==> src/rtl/apb_mac_txq_pkg13.sv <==
// Shared constants for the MAC transmit queue: register offsets, CTRL/STATUS
// bit positions and the FIFO entry layout ({last, data}).
package apb_mac_txq_pkg13;

  localparam int DATA_W  = 32;
  localparam int ENTRY_W = DATA_W + 1;

  localparam logic [6:0] ADDR_DATA   = 7'h00;
  localparam logic [6:0] ADDR_LAST   = 7'h04;
  localparam logic [6:0] ADDR_CTRL   = 7'h08;
  localparam logic [6:0] ADDR_STATUS = 7'h0C;
  localparam logic [6:0] ADDR_FRAMES = 7'h10;

  localparam int CTRL_EN_BIT    = 0;
  localparam int CTRL_FLUSH_BIT = 1;

  localparam int STAT_LEVEL_LSB = 0;
  localparam int STAT_EMPTY_BIT = 8;
  localparam int STAT_FULL_BIT  = 9;

endpackage

==> src/rtl/txq_fifo13.sv <==
// Synchronous DEPTH x ENTRY_W FIFO; the extra pointer bit separates full from empty.
module txq_fifo13
  import apb_mac_txq_pkg13::*;
#(
  parameter int DEPTH = 8,
  localparam int AW = $clog2(DEPTH),
  localparam int PW = AW + 1
) (
  input  logic               i_clk,
  input  logic               i_rst,
  input  logic               i_push,
  input  logic               i_pop,
  input  logic               i_flush,
  input  logic [ENTRY_W-1:0] i_din,
  output logic [ENTRY_W-1:0] o_dout,
  output logic               o_full,
  output logic               o_empty,
  output logic [PW-1:0]      o_level
);

  logic [ENTRY_W-1:0] r_mem [DEPTH];
  logic [PW-1:0]      r_wr_ptr;
  logic [PW-1:0]      r_rd_ptr;
  logic               w_do_push;
  logic               w_do_pop;

  assign w_do_push = i_push & ~o_full;
  assign w_do_pop  = i_pop & ~o_empty;

  // Flush overrides a same-cycle pop; a push never coincides with flush at the top.
  always_ff @(posedge i_clk or posedge i_rst) begin
    if (i_rst) begin
      r_wr_ptr <= '0;
      r_rd_ptr <= '0;
      for (int i = 0; i < DEPTH; i++) r_mem[i] <= '0;
    end else if (i_flush) begin
      r_wr_ptr <= '0;
      r_rd_ptr <= '0;
    end else begin
      if (w_do_push) begin
        r_mem[r_wr_ptr[AW-1:0]] <= i_din;
        r_wr_ptr                <= r_wr_ptr + PW'(1);
      end
      if (w_do_pop) r_rd_ptr <= r_rd_ptr + PW'(1);
    end
  end

  assign o_level = r_wr_ptr - r_rd_ptr;
  assign o_empty = (r_wr_ptr == r_rd_ptr);
  assign o_full  = (o_level == PW'(DEPTH));
  assign o_dout  = r_mem[r_rd_ptr[AW-1:0]];

endmodule

==> src/rtl/apb_mac_txq13.sv <==
// APB-fed transmit queue for the MAC: pushes words into a FIFO, drains them as a
// valid/ready stream with a last marker, and stalls APB pushes while full.
module apb_mac_txq13
  import apb_mac_txq_pkg13::*;
#(
  parameter int DEPTH = 8,
  parameter int CNT_W = 16
) (
  input  logic              pclk13,
  input  logic              preset13,
  input  logic              psel13,
  input  logic              penable13,
  input  logic              pwrite13,
  input  logic [6:0]        paddr13,
  input  logic [DATA_W-1:0] pwdata13,
  output logic [DATA_W-1:0] prdata13,
  output logic              pready13,
  output logic [DATA_W-1:0] tx_data13,
  output logic              tx_last13,
  output logic              tx_valid13,
  input  logic              tx_ready13
);

  localparam int PW = $clog2(DEPTH) + 1;

  logic [6:0]         w_addr;
  logic               w_unused_addr;
  logic               w_access;
  logic               w_push_addr;
  logic               w_wr_done;
  logic               w_push;
  logic               w_flush;
  logic               w_pop;
  logic               w_full;
  logic               w_empty;
  logic [PW-1:0]      w_level;
  logic [ENTRY_W-1:0] w_head;
  logic               r_en;
  logic [CNT_W-1:0]   r_frames;

  assign w_addr        = {paddr13[6:2], 2'b00};
  assign w_unused_addr = ^paddr13[1:0];
  assign w_access      = psel13 & penable13;
  assign w_push_addr   = (w_addr == ADDR_DATA) | (w_addr == ADDR_LAST);

  // Registered full only: a pop in the stalled cycle frees the slot for the next one.
  assign pready13  = ~(w_access & pwrite13 & w_push_addr & w_full);
  assign w_wr_done = w_access & pready13 & pwrite13;
  assign w_push    = w_wr_done & w_push_addr;
  assign w_flush   = w_wr_done & (w_addr == ADDR_CTRL) & pwdata13[CTRL_FLUSH_BIT];

  assign tx_valid13             = r_en & ~w_empty;
  assign w_pop                  = tx_valid13 & tx_ready13;
  assign {tx_last13, tx_data13} = w_head;

  txq_fifo13 #(.DEPTH(DEPTH)) u_fifo (
    .i_clk   (pclk13),
    .i_rst   (preset13),
    .i_push  (w_push),
    .i_pop   (w_pop),
    .i_flush (w_flush),
    .i_din   ({(w_addr == ADDR_LAST), pwdata13}),
    .o_dout  (w_head),
    .o_full  (w_full),
    .o_empty (w_empty),
    .o_level (w_level)
  );

  // A FRAMES write beats a same-cycle increment; a flushed pop is not a sent frame.
  always_ff @(posedge pclk13 or posedge preset13) begin
    if (preset13) begin
      r_en     <= 1'b0;
      r_frames <= '0;
    end else begin
      if (w_wr_done && (w_addr == ADDR_CTRL)) r_en <= pwdata13[CTRL_EN_BIT];
      if (w_wr_done && (w_addr == ADDR_FRAMES))
        r_frames <= '0;
      else if (w_pop && tx_last13 && !w_flush)
        r_frames <= r_frames + CNT_W'(1);
    end
  end

  always_comb begin
    prdata13 = '0;
    if (w_access && !pwrite13) begin
      case (w_addr)
        ADDR_CTRL:   prdata13[CTRL_EN_BIT] = r_en;
        ADDR_STATUS: begin
          prdata13[STAT_LEVEL_LSB +: 8] = 8'(w_level);
          prdata13[STAT_EMPTY_BIT]      = w_empty;
          prdata13[STAT_FULL_BIT]       = w_full;
        end
        ADDR_FRAMES: prdata13[CNT_W-1:0] = r_frames;
        default:     prdata13 = '0;
      endcase
    end
  end

endmodule
==> config.mk <==
export PLATFORM = asap7
export DESIGN_NAME = apb_mac_txq13
export DESIGN_NICKNAME = d
export VERILOG_FILES = /design/src/rtl/apb_mac_txq_pkg13.sv /design/src/rtl/txq_fifo13.sv /design/src/rtl/apb_mac_txq13.sv
export SDC_FILE = /design/constraint.sdc
export NUM_CORES = 1
export LEC_CHECK = 0
export BUFFER_PORTS_ARGS = -buffer_cell BUFx4_ASAP7_75t_R
export CAP_MARGIN = 20
export CORE_MARGIN = 1
export CORE_UTILIZATION = 55
export CORNER = BC
export CTS_CLUSTER_SIZE = 16
export DETAILED_ROUTE_END_ITERATION = 8
export GPL_TIMING_DRIVEN = 0
export PLACE_DENSITY = 0.84
export SYNTH_ARGS = -nofsm -noshare
export SYNTH_HDL_FRONTEND = slang
export SYNTH_HIERARCHICAL = 1
export SYNTH_MINIMUM_KEEP_SIZE = 0
export SYNTH_SLANG_ARGS = --single-unit
==> constraint.sdc <==
# times in ps, capacitances in fF
create_clock -name pclk13 -period 750 [get_ports pclk13]
set_clock_uncertainty 15 [all_clocks]
set_input_delay 187.5 -clock pclk13 [delete_from_list [all_inputs] [get_ports pclk13]]
set_output_delay 187.5 -clock pclk13 [all_outputs]
set_load 0.5 [all_outputs]
======== Yosys cells after proc, flatten, opt, wreduce, memory -nomap -nowiden ========
Cells that the tools add are included.
Widths: inputs -> output; s select.
cells by class
  $add $sub $neg .......................... 4
  $mul .................................... 0
  divide/modulo/power cells ............... 0
  magnitude comparators ................... 3
  eq/ne operators ......................... 6
  shift operators ......................... 0
  multiplexer cells ....................... 16
  bitwise logic cells ..................... 20
  reduce and logical (&&, ||, !) cells .... 13
operators by type and width
  cell                   count
  $bwmux 264             1
  $bmux 33 s3            1
  $demux 33 s3           1
  $mux 33                3
  $mux 16                3
  $pmux 9 s2             1
  $add 16x1->16 const B  1
  $mux 4                 4
  $and 1x1->1            13
  $eq 5x2->1 const B     2
  $add 4x1->4 const B    2
  $ge 4x4->1 const B     2
  $not 3->4              2
  $logic_not 7->1        1
  $logic_and 1x1->1      6
  $mux 6                 1
  $reduce_bool 2->1      3
  $eq 5x1->1 const B     1
  $eq 5x3->1 const B     1
  $eq 4x4->1             1
  $eq 4x4->1 const B     1
  $lt 4x1->1 const B     1
  $not 1->1              4
  $sub 4x4->4            1
  other kinds (4)        5
word-level totals
  flip-flop bits (word level) ............. 289
  latch bits .............................. 0
  RAM bits ................................ 0
  bits in read-only memories .............. 0
  input bits .............................. 45
  output and inout port bits .............. 67
  logic and storage cells ................. 74
  memories kept ........................... 0

======== Depth between registers and ports, before layout ========
  depth after elaboration ................. 13
  mapped depth ............................ 16
  depth with buffers taken out ............ 10

======== By module ========
The synthesis kept the hierarchy.
by module, submodules not included
  module         times used  cells each  area each (um^2)  seq. area each (um^2)
  txq_fifo13     1           1,642       218.423           103.110
  apb_mac_txq13  1           164         19.741            6.444

======== Worst setup path after synthesis ========
OpenSTA, ideal clock, no wires.
  path type ............................... input port to output port
  start ................................... input paddr13[2]
  end ..................................... output prdata13[8]
  arrival ................................. 292.2 ps
  data required time ...................... 547.5 ps
  setup slack ............................. 255.3 ps
  stages .................................. 5
  cells stage by stage .................... OR4x1 NOR2x1 BUFx2 AO22x1 AND2x2
on the way
  longest elaborated chain between the ends .. 3
  elaborated cells on any way between the ends .. 4
  classes of those cells .................. 2 x eq/ne; 2 x mux
RTL lines
  element                                   RTL line             RTL
  from (decl)                               apb_mac_txq13.sv:14  input logic [6:0] paddr13,
  $eq 5x3->1 or $eq 5x2->1 (tied branches)  apb_mac_txq13.sv:86  case (w_addr)
  $pmux 9 s2 (*)                            apb_mac_txq13.sv:86
  $mux 16 (*)                               apb_mac_txq13.sv:85  if (w_access && !pwrite13) begin
  to (decl)                                 apb_mac_txq13.sv:16  output logic [DATA_W-1:0] prdata13,
Mark *: on every way between the ends. The rest lies on a longest branch, timed or not.

======== Worst setup path in the final report ========
  start ................................... register u_fifo.r_rd_ptr[1]
  end ..................................... output prdata13[9]
on the way
  longest elaborated chain between the ends .. 4
RTL lines
  element                 RTL line             RTL
  from (decl)             txq_fifo13.sv:23     logic [PW-1:0] r_rd_ptr;
  from (signal assigned)  txq_fifo13.sv:44     if (w_do_pop) r_rd_ptr <= r_rd_ptr + PW'(1);
  $sub 4x4->4             txq_fifo13.sv:48     assign o_level = r_wr_ptr - r_rd_ptr;
  $eq 4x4->1              txq_fifo13.sv:50     assign o_full = (o_level == PW'(DEPTH));
  via w_full              apb_mac_txq13.sv:34  logic w_full;
  $pmux 9 s2              apb_mac_txq13.sv:86
  $mux 16                 apb_mac_txq13.sv:85
The timed path passes the listed nets, and every way through them passes these cells.

==> flow_metrics.env <==
export IMPL_maxSlewViolCount=0
export IMPL_dp_hpwl_mm=4.40
export IMPL_grt_max_degree=60
export IMPL_synth_compound_area_share_pct=28.0
export IMPL_layout_min_cycle_time_ps=546
export IMPL_worst_pin_slew_ps=148
export IMPL_finalSetupViolations=0
export IMPL_dr_pass1_iters=4
export IMPL_synthFlopType="DFFASRHQNx1"
export IMPL_status="completed"
export IMPL_yosysTopAreaCellShare_pct=46.0
export IMPL_p_leak_nw=157
export IMPL_synth_seq_cells=289
export IMPL_cp_data_arrival_time_ps=343
export IMPL_grt_pass1_vias=16600
export IMPL_synth_most_common_cell="OA21x2"
export IMPL_slew_headroom_pct=53.6
export IMPL_hold_path_end="u_fifo/r_mem[16]"
export IMPL_htreeDepth=2
export IMPL_timing_rr_end="u_fifo/r_mem[141]"
export IMPL_critPathKind="reg2out"
export IMPL_end_kind="primary output"
export IMPL_hp_class="reg2reg"
export IMPL_syn_area_per_cell_um2=0.132
export IMPL_rr_startpoint="u_fifo/r_rd_ptr[1]"
export IMPL_drc=0
export IMPL_portBuffers=93
export IMPL_reg2regPathDepth=15
export IMPL_cts_root_buf="BUFx4"
export IMPL_synth_area_leaders="DFFASRHQNx1 (46%), OA21x2 (13%), AO21x1 (8.7%)"
export IMPL_p_int_mw=1.16
export IMPL_clock_latency_ps=72
export IMPL_p_sw_share_pct=38.6
export IMPL_syn_area_um2=238
export IMPL_start_util_pct=56.0
export IMPL_vias=19000
export IMPL_hp_start="u_fifo/r_mem[16]"
export IMPL_routedWlPerCell_um=2.63
export IMPL_ctsHoldBuffers=0
export IMPL_finalCritPeriodShare_pct=72.8
export IMPL_fillerInstances=2189
export IMPL_fmax_mhz=1830
export IMPL_die_w_um=22.8
export IMPL_cp_max_fo=12
export IMPL_rsz0062_at_grt="no"
export IMPL_synth_adder_area_share_pct=0.0857
export IMPL_synth_comb_area_leader="compound AO/OA/AOI/OAI gates"
export IMPL_dieArea_um2=520
export IMPL_clkSinkCount=289
export IMPL_cts_setup_buffers=0
export IMPL_crit_path_cell_trace="BUFx2 -> XOR2x2 -> OR4x1 -> INVx2 -> BUFx6f -> BUFx4f -> AO22x1 -> AND2x2 -> BUFx4"
export IMPL_comb_power_share_pct=50.9
export IMPL_grt_overflow_total=0
export IMPL_required_ps=548
export IMPL_r2r_slack_ps=295
export IMPL_switching_power_uw=730
export IMPL_ys_seq_area_share_pct=46.0
export IMPL_p_per_area_nw_per_um2=6870
export IMPL_critPathMaxStageDelay_ps=49
export IMPL_ant_nets=0
export IMPL_grt_pass1_wl_mm=9.40
export IMPL_ir_worst_vdd_v=0.00263
export IMPL_core_area_um2=426
export IMPL_syn_inst=1806
export IMPL_synth_cell_types=40
export IMPL_fin_nets=2289
export IMPL_synth_xor_area_share_pct=0.814
export IMPL_yosys_top_cells_count="OA21x2 (302), INVx1 (297), DFFASRHQNx1 (289)"
export IMPL_synthArstFlopShare_pct=100
export IMPL_via_per_inst=7.88
export IMPL_drt_iter0_drc=581
export IMPL_fin_cells=2412
export IMPL_gp_congestion=0.643
export IMPL_synth_simple_gate_area_share_pct=14.4
export IMPL_min_path_cells=2
export IMPL_numCtsBuffers=35
export IMPL_areaGrowthSynthToFinish_pct=15.5
export IMPL_cp_start_kind="flip-flop"
export IMPL_synth_top_area_cell="DFFASRHQNx1"
export IMPL_cap_violations=0
export IMPL_clk_pin_slew_worst_paths_ps=12
export IMPL_fp_dieH_um=22.8
export IMPL_power_frac_clock_pct=24.9
export IMPL_post_cts_resized=0
export IMPL_diodes=0
export IMPL_fin_util_pct=64.6
export IMPL_rows=76
export IMPL_ys_warn_count=33
export IMPL_power_frac_seq_pct=24.2
export IMPL_placed_cells=2358
export IMPL_grt_usage_pct=14.3
export IMPL_clock_path_buffers=3
export IMPL_drive_gt1_share_pct=33.6
export IMPL_ios=112
export IMPL_wl_mm=6.34
export IMPL_hold_violations=0
export IMPL_cpMaxStageDelayCell="DFFASRHQNx1"
export IMPL_cts_tree="done"
-- layout make-up --
cell class / count / area, um2 / area share (%)
Tie cell: 305 / 13.3 / 4.85
Inverter: 299 / 13.1 / 4.78
Clock inverter: 1 / 0.0729 / 0.0265
Tap cell: 152 / 4.43 / 1.61
Sequential cell: 289 / 110 / 39.8
Buffer: 157 / 12.2 / 4.44
Clock buffer: 53 / 7.99 / 2.91
Timing Repair Buffer: 98 / 11.1 / 4.03
Multi-Input combinational cell: 1058 / 103 / 37.5
-- power by group through the flow --
stage          sequential (mW)  clock, mW  combinational, mW
3_3_place_gp             0.467          0              0.935
5_1_grt                  0.460      0.488              0.989
6_report                 0.457      0.471              0.961
2_1_floorplan            0.463          0              0.697
4_1_cts                  0.457      0.469              0.950
3_5_place_dp             0.465          0              0.946
-- metal layers --
layer / track usage, % / wire length, um / vias to the layer above / share of wire, %
M2: 33.4 / 1880 / 10200 / 30
M1: - / - / 6564 / -
M7: 0 / 0 / - / 0
M6: 0 / 0 / 0 / 0
M3: 29.2 / 3120 / 2005 / 49
M5: 3.30 / 201 / 2 / 3.2
M4: 4.07 / 1140 / 198 / 18
-- worst max path at each step --
stage / startpoint / endpoint / slack [ps] / cells after the start
2_1_floorplan: preset13 / u_fifo/r_mem[0] / 29 / 1
3_3_place_gp: preset13 / u_fifo/r_mem[49] / -149 / 2
3_5_place_dp: paddr13[3] / prdata13[3] / 208 / 7
4_1_cts: paddr13[3] / prdata13[3] / 207 / 7
5_1_grt: u_fifo/r_rd_ptr[1] / prdata13[9] / 197 / 9
6_report: u_fifo/r_rd_ptr[1] / prdata13[9] / 204 / 9
-- critical path, delay by kind of cell, from the launching register on --
kind	cells	cell delay (ps)
AND/OR/NAND/NOR	2	54
AO/OA/AOI/OAI	1	20
buffers and inverters	5	112
flip-flops	1	49
XOR/XNOR	1	28
-- sequential cells by signal (all words and copies together), names as in the netlist --
name and count:
u_fifo/r_mem 264, r_frames 16, u_fifo/r_rd_ptr 4, u_fifo/r_wr_ptr 4
r_en 1
-- cells by family (layout without fill, tap and decap cells) --
family,after synthesis,after routing
compound gates,667,667
xor+xnor,12,12
fa+ha+maj,1,1
buf+inv,456,608
flops,289,289
other cells,3,305
simple gates,378,378
-- placed cells by master (no fill, tap or decap), types with 98 or more instances in the layout --
master	netlist	routed
OA21x2	302	302
INVx1	297	296
DFFASRHQNx1	289	289
TIEHIx1	2	289
AO21x1	238	238
OR3x1	150	150
BUFx2	137	146
NAND2x1	109	109
OA211x2	107	107
BUFx4	0	98
-- stage by stage --
step / hold slack (ps) / setup slack [ps] / area (um2) / setup TNS, ps / power [mW]
floorplan: 32.6 / 29.1 / 251 / 0 / 1.16
global placement: 33.4 / -149 / 265 / -34649 / 1.40
detailed placement: 33.5 / 208 / 267 / 0 / 1.41
CTS: 33.8 / 207 / 275 / 0 / 1.88
global route: 34.9 / 197 / 275 / 0 / 1.94
finish: 34.1 / 204 / 275 / 0 / 1.89
No activity file was read; power rests on OpenSTA's default activity.
